**src/rtl/cdc_hs_pkg.sv**
```systemverilog
// Shared types for the four-phase req/ack clock-domain-crossing handshake.
// Used by the source-side transmitter and the destination-side receiver.
package cdc_hs_pkg;

  // Handshake phase as seen by the source side.
  typedef enum logic [1:0] {
    IDLE        = 2'd0,
    REQ_HI      = 2'd1,
    ACK_WAIT_LO = 2'd2
  } hs_state_t;

  // Width needed to hold 0..max_val. Never returns zero, so a disabled
  // timeout (max_val == 0) still gets a legal one-bit counter.
  function automatic int unsigned cnt_width(input int unsigned max_val);
    return (max_val == 0) ? 1 : $clog2(max_val + 1);
  endfunction

endpackage

```
**src/rtl/synchronizer.sv**
```systemverilog
// Multi-flop synchronizer for bringing asynchronous levels into i_clk.
// Ports:
//   i_clk      destination clock
//   i_reset_n  asynchronous active-low reset, clears every stage
//   i_data     asynchronous input bits
//   o_data     i_data delayed by NUM_FFS flops
module synchronizer #(
  parameter int unsigned LOGIC_SIZE = 1,
  parameter int unsigned NUM_FFS    = 2
) (
  input  logic                  i_clk,
  input  logic                  i_reset_n,
  input  logic [LOGIC_SIZE-1:0] i_data,
  output logic [LOGIC_SIZE-1:0] o_data
);

  localparam int unsigned CHAIN_W = NUM_FFS * LOGIC_SIZE;

  logic [CHAIN_W-1:0] chain_q;

  // Shift chain; the newest sample enters at the low end.
  always_ff @(posedge i_clk or negedge i_reset_n) begin
    if (!i_reset_n) begin
      chain_q <= '0;
    end else begin
      chain_q <= {chain_q[CHAIN_W-LOGIC_SIZE-1:0], i_data};
    end
  end

  assign o_data = chain_q[CHAIN_W-1 -: LOGIC_SIZE];

endmodule

```
**src/rtl/cdc_handshake_tx.sv**
```systemverilog
// Source-side half of a four-phase req/ack CDC handshake. Takes one
// AXI-Stream beat at a time, holds it on o_data with o_req raised, and waits
// for the destination's acknowledge to rise and fall again before taking the
// next beat.
// Ports:
//   i_clk, i_reset_n      source clock, asynchronous active-low reset
//   i_s_axis_tdata/tvalid AXI-Stream beat in
//   o_s_axis_tready       ready, only in IDLE with synchronized ack low
//   o_data, o_req         registered crossing data and request level
//   i_ack                 destination acknowledge, asynchronous to i_clk
//   o_busy                handshake in progress
//   o_timeout             sticky: a waiting phase lasted TIMEOUT_CYCLES
module cdc_handshake_tx
  import cdc_hs_pkg::*;
#(
  parameter int unsigned DATA_W         = 8,
  parameter int unsigned NUM_FFS        = 2,
  parameter int unsigned TIMEOUT_CYCLES = 1024
) (
  input  logic              i_clk,
  input  logic              i_reset_n,
  input  logic [DATA_W-1:0] i_s_axis_tdata,
  input  logic              i_s_axis_tvalid,
  output logic              o_s_axis_tready,
  output logic [DATA_W-1:0] o_data,
  output logic              o_req,
  input  logic              i_ack,
  output logic              o_busy,
  output logic              o_timeout
);

  localparam int unsigned      CNT_W      = cnt_width(TIMEOUT_CYCLES);
  localparam logic [CNT_W-1:0] CNT_MAX    = CNT_W'(TIMEOUT_CYCLES);
  localparam bit               TIMEOUT_EN = (TIMEOUT_CYCLES != 0);

  hs_state_t        state_q;
  hs_state_t        state_d;
  logic             ack_s;
  logic             accept;
  logic [CNT_W-1:0] wait_cnt_q;
  logic [CNT_W-1:0] wait_cnt_d;

  // Bring the destination acknowledge into this clock domain.
  synchronizer #(
    .LOGIC_SIZE (1),
    .NUM_FFS    (NUM_FFS)
  ) u_ack_sync (
    .i_clk     (i_clk),
    .i_reset_n (i_reset_n),
    .i_data    (i_ack),
    .o_data    (ack_s)
  );

  // State register.
  always_ff @(posedge i_clk or negedge i_reset_n) begin
    if (!i_reset_n) begin
      state_q <= IDLE;
    end else begin
      state_q <= state_d;
    end
  end

  // Next state. An ack rising outside REQ_HI is a receiver glitch and is
  // ignored here; in IDLE it only holds off tready.
  always_comb begin
    state_d = state_q;
    unique case (state_q)
      IDLE:        if (accept) state_d = REQ_HI;
      REQ_HI:      if (ack_s)  state_d = ACK_WAIT_LO;
      ACK_WAIT_LO: if (!ack_s) state_d = IDLE;
      default:     state_d = IDLE;
    endcase
  end

  // Combinational outputs and counter next value; no path from tvalid.
  always_comb begin
    o_s_axis_tready = (state_q == IDLE) && !ack_s;
    o_busy          = (state_q != IDLE);
    wait_cnt_d      = wait_cnt_q;
    if (state_d != state_q) begin
      wait_cnt_d = '0;
    end else if (o_busy && (wait_cnt_q != CNT_MAX)) begin
      wait_cnt_d = wait_cnt_q + CNT_W'(1);
    end
  end

  assign accept = i_s_axis_tvalid && o_s_axis_tready;

  // Crossing data only loads on acceptance, so it is frozen for the whole
  // handshake including the ack-low wait.
  always_ff @(posedge i_clk or negedge i_reset_n) begin
    if (!i_reset_n) begin
      o_data <= '0;
      o_req  <= 1'b0;
    end else if (accept) begin
      o_data <= i_s_axis_tdata;
      o_req  <= 1'b1;
    end else if ((state_q == REQ_HI) && ack_s) begin
      o_req  <= 1'b0;
    end
  end

  // Wait counter and sticky timeout; the handshake itself is never aborted.
  always_ff @(posedge i_clk or negedge i_reset_n) begin
    if (!i_reset_n) begin
      wait_cnt_q <= '0;
      o_timeout  <= 1'b0;
    end else begin
      wait_cnt_q <= wait_cnt_d;
      if (TIMEOUT_EN && (wait_cnt_d == CNT_MAX)) begin
        o_timeout <= 1'b1;
      end
    end
  end

endmodule

```
**config.mk**
```make
export PLATFORM = asap7
export DESIGN_NAME = cdc_handshake_tx
export DESIGN_NICKNAME = d
export VERILOG_FILES = /design/src/rtl/cdc_hs_pkg.sv /design/src/rtl/synchronizer.sv /design/src/rtl/cdc_handshake_tx.sv
export SDC_FILE = /design/constraint.sdc
export NUM_CORES = 1
export LEC_CHECK = 0
export CORE_MARGIN = 1
export CORE_UTILIZATION = 57
export CORNER = TC
export DETAILED_ROUTE_END_ITERATION = 12
export DONT_BUFFER_PORTS = 1
export PLACE_DENSITY = 0.75
export SETUP_SLACK_MARGIN = 50.0
export SLEW_MARGIN = 30
export SYNTH_ARGS = -nofsm -noshare
export SYNTH_HDL_FRONTEND = slang
export SYNTH_SLANG_ARGS = --single-unit
```
**constraint.sdc**
```tcl
# times in ps, capacitances in fF
create_clock -name i_clk -period 305 [get_ports i_clk]
set_clock_uncertainty 10 [all_clocks]
set_input_delay 0 -clock i_clk [delete_from_list [all_inputs] [get_ports i_clk]]
set_output_delay 0 -clock i_clk [all_outputs]
set_load 1 [all_outputs]
```
Word-level counts from Yosys, hierarchy flattened:

Index checks and enable logic that the tools add are counted.
W data, S select, Z words.

* register bits after elaboration: 25
* output and inout port bits: 12
* logic and storage cells: 28

* $add $sub $neg: 1
* equal/unequal tests: 5
* muxes and demuxes: 8
* reduce and logical (&&, ||, !) cells: 8

Operator list (count)
* $mux W11: 2
* $add A11 B1 Y11 const B: 1
* $eq A11 B11 Y1 const B: 1
* $ne A11 B11 Y1 const B: 1
* $mux W2: 3
* $pmux W2 S3: 1
* $logic_and A1 B1 Y1: 4
* $reduce_bool A2 Y1: 2
* $eq A2 B1 Y1 const B: 1
* $eq A2 B2 Y1 const B: 1
* $logic_not A2 Y1: 1
* $mux W1: 2
* $ne A2 B2 Y1: 1
* $logic_not A1 Y1: 1

Longest topological paths before layout:

Gate-level depths: netlist of run 1.

* depth after elaboration: 8
* gate-level depth with buffers: 7
* depth with buffers taken out: 5

By module:

Synthesis of run 1 repeated with hierarchy kept, for this count alone.

* cells, all modules: 122
* area, all modules: 18.196 um^2

By module, submodules not included
* cdc_handshake_tx: times used 1, cells an instance 117, area an instance 17.248 um^2, seq. area each 8.719 um^2
* synchronizer: times used 1, cells an instance 5, area an instance 0.948 um^2, seq. area each 0.758 um^2

Worst setup path after synthesis of run 1:

Ideal clock, no wire load.

* kind: register -> register
* start: reg wait_cnt_q[2]
* end: reg o_timeout
* library setup time: 19.0 ps
* arrival: 259.7 ps
* data required time: 276.0 ps
* path slack: 16.3 ps
* stages on the path, launching flop included: 7
* buffers on the path: 1
* path through: DFFASRHQNx1 -> OR4x1 -> BUFx6f -> OR4x1 -> OAI21x1 -> AND4x1 -> AO31x2

* longest elaborated chain between the ends: 5

Ends and longest elaborated chain
* from (decl): RTL line cdc_handshake_tx.sv:40 `logic [CNT_W-1:0] wait_cnt_q;`
* from (signal assigned): RTL line cdc_handshake_tx.sv:109 `wait_cnt_q <= wait_cnt_d;`
* branches (longest 2 deep; another with $add A11 B1 Y11)
* $mux W11 *: RTL line cdc_handshake_tx.sv:82 `end else if (o_busy && (wait_cnt_q != CNT_MAX)) begin`
* $mux W11 *: RTL line cdc_handshake_tx.sv:80 `if (state_d != state_q) begin`
* $eq A11 B11 Y1 *: RTL line cdc_handshake_tx.sv:110 `if (TIMEOUT_EN && (wait_cnt_d == CNT_MAX)) begin`
* to (signal assigned): RTL line cdc_handshake_tx.sv:107 `o_timeout <= 1'b0;`
* to (signal assigned): RTL line cdc_handshake_tx.sv:111 `o_timeout <= 1'b1;`
* to (decl): RTL line cdc_handshake_tx.sv:29 `output logic o_timeout`

Every way passes the cells marked *.
A chain may end at the register's enable or synchronous reset.

Worst setup path after layout of run 1:

Ends and elaborated chain as after synthesis.

==> impl_results.md, run 1 <==
- Run status: completed
- Htree depth: 1
- GPL Wtd Cong: 0.5218
- Clock share of power: 24.4%
- Number of global-route vias before repair: 1,465
- Post-route ant nets: 0
- Core ar.: 32.46 µm²
- PD cells: 8036 mW/mm²
- Largest net degree at the start of global routing: 26
- Hold Path Class: in -> reg
- Non-Filler Instances: 263
- Synth Area per Inst: 0.1498 µm²
- Number of buffers created by CTS: 3
- Cells along the critical path: BUFx3, AND3x1, AND5x1, OR4x1, AND5x1, AO31x2
- Final Core Density: 83.60%
- Post-synthesis sequential area ratio: 50.19%
- Switching power share of the total: 33.50%
- Wire per inst: 1.616 µm
- CTS tree: done
- Inst Count DP: 192
- Global router's overall resource usage: 9.099%
- Final hold violation count: 0
- Post-route cell area: 27.13 µm²
- N_diodes: 0
- Slew Limit Fails: 0
- DRC violations left: 0
- Top_reg_cell synth: DFFASRHQNx1
- Boundary Pins: 24
- Main area contributors after synthesis: DFFASRHQNx1 50%, AND3x1 5.1%, INVx1 4.6%
- Grt ovf: 0
- Post-DP Area: 21.07 µm²
- Die X: 7.755 µm
- Final Critical Period: 278.9 ps
- Post-route setup TNS: 0 ps
- Area growth syn-to-layout: 43.71%
- Commonest cells after routing, fill and taps aside: 50 x BUFx2, 25 x DFFASRHQNx1, 25 x TIEHIx1, 22 x BUFx3, 19 x INVx1
- Post-synthesis async set-or-reset flop share: 100.0%
- Final WL: 425 µm
- Peak supply drop: 5.437 mV
- NetSw: 0.07305 mW
- Cell-internal power: 0.1450 mW
- Top cell type's share of synthesized area: 50.19%
- Die Area: 60.14 µm²
- Max incr delay on CP: 72 ps
- Period utilization: 91.43%
- Number of synthesized register bits: 25
- CTS root buffer: BUFx2
- Nets: 234
- Critical path class: reg -> reg
- Most common cell after layout, fill and taps aside: BUFx2
- Netlist cell types: 28
- Leak Pwr: 21.38 nW
- Count of final setup violators: 0
- # clock sinks: 25
- Drt first pass iters: 4
- Data arrival time of the critical path: 305 ps
- Hpwl dp: 229.1 µm
- Synth Cell Area: 18.88 µm²
- Yosys warnings: 1
- CP endpoint kind: flop
- Vias per cell: 5.817
- CP Launch Type: flop
- Proportion of layout cells with a drive suffix above 1: 47.51%
- Max-cap violations: 0
- Via count: 1,530
- Clock transition at path regs: 43 ps
- Tightest Pin Transition: 104.6 ps
- Starting density of the core: 58.18%
- Input/output buffers: 0
- Comb power frac: 33.4%
- CP max FO: 3
- Worst-Skew Late Latency: 50 ps
- Slew HR: 67.32%
- First-pass GRT wire length: 685 µm
- RSZ-0062 raised after global routing: true
- Critical Path RT: 331 ps
- Critical-path top delay cell: DFFASRHQNx1
- Die Span Y: 7.755 µm
- Initial DRC Count: 15
- Max Fclk: 3586 MHz
- Hold slack: 1.819 ps
- Synth area leader: DFFASRHQNx1
- Num rows: 21
- Mapped Cells: 126
- Flop pwr share: 42.2%
- CTS max path bufs: 2
- Worst path most repeated cell: AND5x1
-- stage by stage --
step           power, mW  setup slack [ps]
2_1_floorplan     0.1383             17.38
3_3_place_gp      0.1437             23.56
3_5_place_dp      0.1444             21.04
4_1_cts           0.2143             34.10
5_1_grt           0.2238             26.43
6_report          0.2181             26.14
-- path summary, 6_finish.rpt --
path                                        from  depth (start not counted)               endpoint  slack [ps]
max                                wait_cnt_q[2]                          6              o_timeout          26
min                            i_s_axis_tdata[0]                          5              o_data[0]           2
max reg2reg                        wait_cnt_q[2]                          6              o_timeout          26
min reg2reg                u_ack_sync.chain_q[0]                          1  u_ack_sync.chain_q[1]          35
max in group asynchronous              i_reset_n                          5          wait_cnt_q[2]         245
min in group asynchronous              i_reset_n                          5              o_data[2]          10
-- Yosys cell counts (all sizes together) (3+ instances only) --
cell	instances
NAND2	5
BUF	6
AND2	6
NOR2	4
AO21	9
INV	20
AND3	11
OR2	4
XOR2	4
OR4	3
DFFASRHQN	25
OA21	6
OR3	6
-- metal layers --
metal  wire length, µm  share of wire [%]  track usage (%)
M4                  51                 12            2.801
M3                 221                 52            20.28
M7                   0                  0                0
M5                  15                3.5            2.326
M2                 136                 32            18.95
M6                   0                  0                0
-- power groups by stage --
stage          registers [mW]  clock network, mW  logic [mW]
6_report               0.0920             0.0533      0.0728
5_1_grt                0.0925             0.0552      0.0761
4_1_cts                0.0918             0.0530      0.0695
3_5_place_dp           0.0936                  0      0.0509
3_3_place_gp           0.0932                  0      0.0505
2_1_floorplan          0.0930                  0      0.0454
-- timing repair --
action,in CTS,in global routing
gates resized for setup,1,8
hold endpoints to repair,48,0
hold buffers,47,0
setup endpoints to repair,5,5
setup buffers,15,4
cloned,1,0
pin swaps,9,3
-- worst max-delay path, delay by kind of cell (launching register included) --
kind	cells	cell delay, ps
flops	1	72
compound gates	1	23
simple gates	4	136
buf+inv	1	24
-- kinds of logic (layout without fill, tap and decap cells) --
logic type      after synthesis  after routing  share of synthesized area [%]
compound gates               25             26                          15.98
xor+xnor                      4              4                          3.398
buf+inv                      26             96                          7.876
flops                        25             25                          50.19
other cells                   1             25                         0.2317
simple gates                 45             45                          22.32
-- final cells by class --
class / count / area [µm²]
timing repair buffer: 72 / 5.788
clock buffer: 4 / 0.4228
sequential: 25 / 9.477
tie: 25 / 1.094
fill: 118 / 5.322
inverter: 20 / 0.8894
tap: 42 / 1.225
multi-input combinational: 75 / 8.238
-- state kept, by name, summed over array words and instances (netlist names) --
signal              flops
o_req                   1
state_q                 2
u_ack_sync.chain_q      2
o_data                  8
o_timeout               1
wait_cnt_q             11
No activity file was read; power rests on OpenSTA's default activity.
==> run 2: changes to the inputs <==
Settings changed: SETUP_SLACK_MARGIN 50.0 to unset.
==> run 2 against run 1 <==
Net effect:
- die area did not move
- largest power group unchanged
- clock power shrank 19%
- highest routed layer unchanged
- non-clock buffer count down 21
- hold slack gained 1.5 ps
- critical path type unchanged
- first-iteration DRC count grew 33%
- routed wire length down 11%
- via count is 7.3% lower
==> impl_results.md, run 2 (synthesis gave the netlist of run 1 again) <==
- Storage cell area: 9.477 µm² (unchanged)
- GR Layer Usage M4: 2.451% (was 2.801%)
- Largest net degree at the start of global routing: 26 (unchanged)
- CP Launch Type: flop (unchanged)
- RSZ-0062 raised after global routing: false (was true)
- GR M3 Demand/Resource: 20.82% (was 20.28%)
- Period utilization: 93.03% (was 91.43%)
- Non-Filler Instances: 241 (was 263)
- Final Critical Period: 283.7 ps (was 278.9 ps)
- CTS tree: done (unchanged)
- Clock transition at path regs: 46 ps (was 43 ps)
- PD cells: 8357 mW/mm² (was 8036 mW/mm²)
- WP buf/inv: 0 (was 1)
- Run status: completed (unchanged)
- Critical-path top delay cell: DFFASRHQNx1 (unchanged)
- Boundary Pins: 24 (unchanged)
- Critical Path RT: 332 ps (was 331 ps)
- Max reg flops: 11 (unchanged)
- Data arrival time of the critical path: 311 ps (was 305 ps)
- Final WL: 379 µm (was 425 µm)
- GR Util M2: 15.91% (was 18.95%)
- Top reg by flops: wait_cnt_q (unchanged)
- First-pass GRT wire length: 633 µm (was 685 µm)
- Initial DRC Count: 20 (was 15)
- NetSw: 0.07349 mW (was 0.07305 mW)
- Via count: 1,419 (was 1,530)
- Num rows: 21 (unchanged)
- M4 WL: 42 µm (was 51 µm)
- Peak supply drop: 4.599 mV (was 5.437 mV)
- Die Area: 60.14 µm² (unchanged)
- Worst-Skew Late Latency: 51 ps (was 50 ps)
- Area occupied by multi-input gates: 7.873 µm² (was 8.238 µm²)
- Slew HR: 67.85% (was 67.32%)
- Drt first pass iters: 4 (unchanged)
- Die X: 7.755 µm (unchanged)
- CP top delay family: compound AO/OA/AOI/OAI gates (was simple AND/OR/NAND/NOR gates)
- Flop pwr share: 44.2% (was 42.2%)
- Wire length on M3: 218 µm (was 221 µm)
- # clock sinks: 25 (unchanged)
- Max Fclk: 3524 MHz (was 3586 MHz)
- DRC violations left: 0 (unchanged)
- Clock share of power: 20.8% (was 24.4%)
- Number of global-route vias before repair: 1,401 (was 1,465)
- Core ar.: 32.46 µm² (unchanged)
- Count of final setup violators: 0 (unchanged)
- Tightest Pin Transition: 102.9 ps (was 104.6 ps)
- Vias per cell: 5.888 (was 5.817)
- Proportion of layout cells with a drive suffix above 1: 40.20% (was 47.51%)
- Cell-internal power: 0.1327 mW (was 0.1450 mW)
- Post-route ant nets: 0 (unchanged)
- Commonest cells after routing, fill and taps aside: 47 x BUFx2, 25 x DFFASRHQNx1, 25 x TIEHIx1, 20 x INVx1, 11 x AND3x1 (was 50 x BUFx2, 25 x DFFASRHQNx1, 25 x TIEHIx1, 22 x BUFx3, 19 x INVx1)
- Post-route setup TNS: 0 ps (unchanged)
- Input/output buffers: 0 (unchanged)
- CP max FO: 14 (was 3)
- Switching power share of the total: 35.64% (was 33.50%)
- Grt ovf: 0 (unchanged)
- Comb power frac: 34.9% (was 33.4%)
- CTS root buffer: BUFx2 (unchanged)
- Area growth syn-to-layout: 30.66% (was 43.71%)
- CTS max path bufs: 2 (unchanged)
- Nets: 212 (was 234)
- N_diodes: 0 (unchanged)
- CP endpoint kind: flop (unchanged)
- Hold Path Class: in -> reg (unchanged)
- Max incr delay on CP: 78 ps (was 72 ps)
- Inst Count DP: 193 (was 192)
- Final Core Density: 76.01% (was 83.60%)
- Global router's overall resource usage: 8.564% (was 9.099%)
- Most common cell after layout, fill and taps aside: BUFx2 (unchanged)
- Post-cts resize count: 0 (was 1)
- Final hold violation count: 0 (unchanged)
- M2 Routed Length: 109 µm (was 136 µm)
- Slew Limit Fails: 0 (unchanged)
- Htree depth: 1 (unchanged)
- Regs by FF count: wait_cnt_q (11), o_data (8) (unchanged)
- Fillers: 149 (was 118)
- Postcts setup bufs: 0 (was 15)
- Cells along the critical path: AO211x2, OR4x1, OAI21x1, AND4x1, AO31x2 (was BUFx3, AND3x1, AND5x1, OR4x1, AND5x1, AO31x2)
- Leak Pwr: 17.04 nW (was 21.38 nW)
- Wire per inst: 1.573 µm (was 1.616 µm)
- Max-cap violations: 0 (unchanged)
- Busiest grt layer: M3 (unchanged)
- Hpwl dp: 240.7 µm (was 229.1 µm)
- Number of buffers created by CTS: 3 (unchanged)
- Critical path class: reg -> reg (unchanged)
- Die Span Y: 7.755 µm (unchanged)
- GPL Wtd Cong: 0.5241 (was 0.5218)
- Starting density of the core: 58.18% (unchanged)
-- run 2: timing repair --
item                                    4_1_cts  5_1_grt
endpoints found under the setup margin        0        0
hold endpoints to repair                     48        0
hold buffers                                 44        0
-- run 2: layout make-up --
type	instances	share of cell area [%]
Clock buffer	3	0.8865
Clock inverter	1	0.3546
Inverter	20	3.546
Timing Repair Buffer	51	15.48
Tie cell	25	4.433
Sequential cell	25	38.42
Multi-Input combinational cell	74	31.91
Tap cell	42	4.965
-- run 2: power groups by stage --
| stage | logic (mW) | registers [mW] | clock network, mW |
|---|---|---|---|
| detailed placement | 0.0514 | 0.0933 | 0 |
| floorplan | 0.0454 | 0.0930 | 0 |
| finish | 0.0720 | 0.0912 | 0.0430 |
| CTS | 0.0701 | 0.0908 | 0.0428 |
| global route | 0.0755 | 0.0917 | 0.0462 |
| global placement | 0.0509 | 0.0930 | 0 |
-- run 2: worst reg2reg max path, delay by kind of cell, from the launching register on --
kind            cells  stage delay [ps]
flops               1               78
compound gates      3               92
simple gates        2               91
-- run 2: through the flow --
stage               setup slack [ps]  power [mW]  cell area [µm²]  hold slack (ps)
floorplan                      16.27      0.1383            19.93           -31.16
global placement               31.23      0.1439            21.16           -30.69
detailed placement             28.66      0.1448            21.16           -30.71
CTS                            21.50      0.2037            24.67           0.7052
global route                   13.47      0.2134            24.67           0.1910
finish                         21.25      0.2062            24.67            3.365
-- run 2: worst paths after layout --
path / startpoint / to / slack, ps / depth (start not counted)
hold reg to reg: u_ack_sync.chain_q[0] / u_ack_sync.chain_q[1] / 38 / 1
setup reg to reg: wait_cnt_q[1] / o_timeout / 21 / 5
setup / recovery: wait_cnt_q[1] / o_timeout / 21 / 5
hold / removal: i_s_axis_tdata[0] / o_data[0] / 3 / 5
min in group asynchronous: i_reset_n / o_data[1] / 9 / 5
max in group asynchronous: i_reset_n / o_data[3] / 245 / 5
-- run 2: per-layer routing --
layer | part of all wire (%) | vias up
M7 | 0 | -
M5 | 2.4 | 0
M1 | - | 538
M2 | 29 | 758
M3 | 58 | 107
M4 | 11 | 16
M6 | 0 | 0
==> run 3: changes to the inputs <==
Settings changed: RECOVER_POWER set to 50, SYNTH_HIERARCHICAL set to 1, SYNTH_MINIMUM_KEEP_SIZE set to 0.
==> run 3 against run 2 <==
Net effect:
- die area shrank 2.7%
- clock-buffer cell count did not move
- core utilization is 4.7 points higher
- routed wire length rose by 3.7%
- sequential share of layout area is 0.30 points higher
- highest routed layer unchanged
==> impl_results.md, run 3 <==
- Run status: completed (unchanged)
- Clock share of power: 20.8% (about the same)
- Top_reg_cell synth: DFFASRHQNx1 (unchanged)
- Commonest cells after routing, fill and taps aside: 49 x BUFx2, 25 x DFFASRHQNx1, 25 x TIEHIx1, 14 x INVx1, 13 x AND2x2 (was 47 x BUFx2, 25 x DFFASRHQNx1, 25 x TIEHIx1, 20 x INVx1, 11 x AND3x1)
- Number of buffers created by CTS: 3 (unchanged)
- Comb power frac: 36.4% (was 34.9%)
- CP max FO: 6 (was 14)
- Final Critical Period: 293.7 ps (was 283.7 ps)
- Number of synthesized register bits: 25 (unchanged)
- Postcts setup bufs: 0 (unchanged)
- # clock sinks: 25 (unchanged)
- NetSw: 0.07556 mW (was 0.07349 mW)
- Worst-Skew Late Latency: 53 ps (was 51 ps)
- Synth Cell Area: 18.20 µm² (was 18.88 µm²)
- Die X: 7.650 µm (was 7.755 µm)
- PD cells: 8622 mW/mm² (was 8357 mW/mm²)
- Hold slack: 1.661 ps (was 3.365 ps)
- Critical Path RT: 332 ps (about the same)
- Non-Filler Instances: 239 (was 241)
- Fillers: 131 (was 149)
- Worst Slack Setup Final: 11.26 ps (was 21.25 ps)
- Htree depth: 1 (unchanged)
- CP endpoint kind: flop (unchanged)
- Die Span Y: 7.650 µm (was 7.755 µm)
- Top cell type's share of synthesized area: 52.08% (was 50.19%)
- Period utilization: 96.31% (was 93.03%)
- Post-synthesis sequential area ratio: 52.08% (was 50.19%)
- Design Power: 0.2111 mW (was 0.2062 mW)
- Post-route ant nets: 0 (unchanged)
- Starting density of the core: 60.00% (was 58.18%)
- Most common cell in the synthesized netlist: DFFASRHQNx1 (unchanged)
- Inst Count DP: 189 (was 193)
- Peak supply drop: 6.942 mV (was 4.599 mV)
- Synth Area per Inst: 0.1491 µm² (was 0.1498 µm²)
- Final hold violation count: 0 (unchanged)
- Most common cell after layout, fill and taps aside: BUFx2 (unchanged)
- Switching power share of the total: 35.80% (was 35.64%)
- Synth top cells by count: 25 x DFFASRHQNx1, 14 x INVx1, 13 x AND2x2, 11 x AO21x1, 9 x AND3x1 (was 25 x DFFASRHQNx1, 20 x INVx1, 11 x AND3x1, 9 x AO21x1)
- Core ar.: 30.33 µm² (was 32.46 µm²)
- CTS max path bufs: 2 (unchanged)
- Leak Pwr: 17.77 nW (was 17.04 nW)
- Count of final setup violators: 0 (unchanged)
- GPL Wtd Cong: 0.4767 (was 0.5241)
- Hold Path Class: in -> reg (unchanged)
- Nets: 212 (unchanged)
- Slew HR: 66.97% (was 67.85%)
- Number of global-route vias before repair: 1,372 (was 1,401)
- Data arrival time of the critical path: 321 ps (was 311 ps)
- Clock transition at path regs: 48 ps (was 46 ps)
- Slew Limit Fails: 0 (unchanged)
- Grt ovf: 0 (unchanged)
- Max Fclk: 3404 MHz (was 3524 MHz)
- Mapped Cells: 122 (was 126)
- Hpwl dp: 236.6 µm (was 240.7 µm)
- Max-cap violations: 0 (unchanged)
- Main area contributors after synthesis: DFFASRHQNx1 52%, AND2x2 6.3%, AO21x1 5.3% (was DFFASRHQNx1 50%, AND3x1 5.1%, INVx1 4.6%)
- Netlist cell types: 28 (unchanged)
- Vias per cell: 5.812 (was 5.888)
- Post-synthesis async set-or-reset flop share: 100.0% (unchanged)
- Drt first pass iters: 2 (was 4)
- Post-route cell area: 24.48 µm² (was 24.67 µm²)
- Cell-internal power: 0.1355 mW (was 0.1327 mW)
- Final WL: 393 µm (was 379 µm)
- CTS tree: done (unchanged)
- Input/output buffers: 0 (unchanged)
- Critical path class: reg -> reg (unchanged)
- Placement Setup Slack: 22.18 ps (was 28.66 ps)
- Via count: 1,389 (was 1,419)
- Yosys warnings: 33 (was 1)
- CTS root buffer: BUFx2 (unchanged)
- Area growth syn-to-layout: 34.53% (was 30.66%)
- Synth area leader: DFFASRHQNx1 (unchanged)
- N_diodes: 0 (unchanged)
- Top reg by flops: wait_cnt_q (unchanged)
- Proportion of layout cells with a drive suffix above 1: 46.23% (was 40.20%)
- Boundary Pins: 24 (unchanged)
- Max reg flops: 11 (unchanged)
- Post-route setup TNS: 0 ps (unchanged)
- Global router's overall resource usage: 8.735% (was 8.564%)
- Largest net degree at the start of global routing: 26 (unchanged)
- Initial DRC Count: 46 (was 20)
- Tightest Pin Transition: 105.7 ps (was 102.9 ps)
- DRC violations left: 0 (unchanged)
- CP Launch Type: flop (unchanged)
- First-pass GRT wire length: 638 µm (was 633 µm)
- Flop pwr share: 42.8% (was 44.2%)
- Final Core Density: 80.72% (was 76.01%)
- Regs by FF count: wait_cnt_q (11), o_data (8) (unchanged)
- RSZ-0062 raised after global routing: false (unchanged)
- Num rows: 20 (was 21)
- Die Area: 58.52 µm² (was 60.14 µm²)
- Post-DP Area: 20.76 µm² (was 21.16 µm²)
- Wire per inst: 1.644 µm (was 1.573 µm)
==> run 3: cell count changes after synthesis, moves of 3 or more <==
| cell | delta |
|---|---|
| AND2x2 | +7 |
| INVx1 | -6 |
| NOR2x1 | -4 |
| OA21x2 | -4 |
| NAND2x1 | +3 |
==> run 3: cells by family (layout without fill, tap and decap cells) <==
group / count (synthesis) / count (layout) / synth area share [%]
compound gates: 23 / 23 / 13.54
flops: 25 / 25 / 52.08
simple gates: 47 / 47 / 23.64
other cells: 2 / 25 / 0.4808
buf+inv: 20 / 74 / 5.849
xor+xnor: 5 / 5 / 4.407
==> run 3: cell type report <==
type                       instances  area [µm²]  share of cell area [%]
clock inverter                     1     0.08748                  0.3574
clock buffer                       3      0.2187                  0.8934
inverter                          16      0.7582                   3.097
multi-input combinational         75       7.625                   31.15
sequential                        25       9.477                   38.71
tap                               40       1.166                   4.765
tie                               25       1.094                   4.467
timing repair buffer              54       4.053                   16.56
==> run 3: timing repair <==
item | CTS | global route
resized for setup | 0 | 1
endpoints found under the setup margin | 0 | 2
hold buffers | 43 | 3
hold endpoints to repair | 47 | 3
==> run 3: per-layer routing <==
layer,vias to the layer above,global-route usage [%],wire (µm)
M1,527,-,-
M2,742,16.51,123
M3,99,20.79,221
M4,21,1.979,31
M5,0,2.742,16
M6,0,0,0
M7,-,0,0
==> run 3: path summary, 6_finish.rpt <==
kind | from | end | slack, ps | cells after the start
worst max-delay path | wait_cnt_q[0] | o_timeout | 11 | 5
worst min-delay path | i_s_axis_tdata[0] | o_data[0] | 2 | 5
worst max register to register | wait_cnt_q[0] | o_timeout | 11 | 5
worst min register to register | u_ack_sync/chain_q[0] | u_ack_sync/chain_q[1] | 41 | 1
max in group asynchronous | i_reset_n | wait_cnt_q[10] | 245 | 5
min in group asynchronous | i_reset_n | state_q[0] | 9 | 5
==> run 3: worst max-delay path, cell delays in order, from the launching register on <==
cell and delay (ps):
DFFASRHQNx1 71, OR4x2 55, OR3x2 48, XNOR2x2 33, AND5x1 38, AO21x2 22
==> run 3: power by group through the flow <==
stage	sequential [mW]	clock (mW)	combinational [mW]
after floorplan	0.0928	0	0.0472
after global placement	0.0924	0	0.0551
after detailed placement	0.0929	0	0.0555
after CTS	0.0901	0.0430	0.0740
after global routing	0.0910	0.0466	0.0807
final	0.0904	0.0439	0.0768
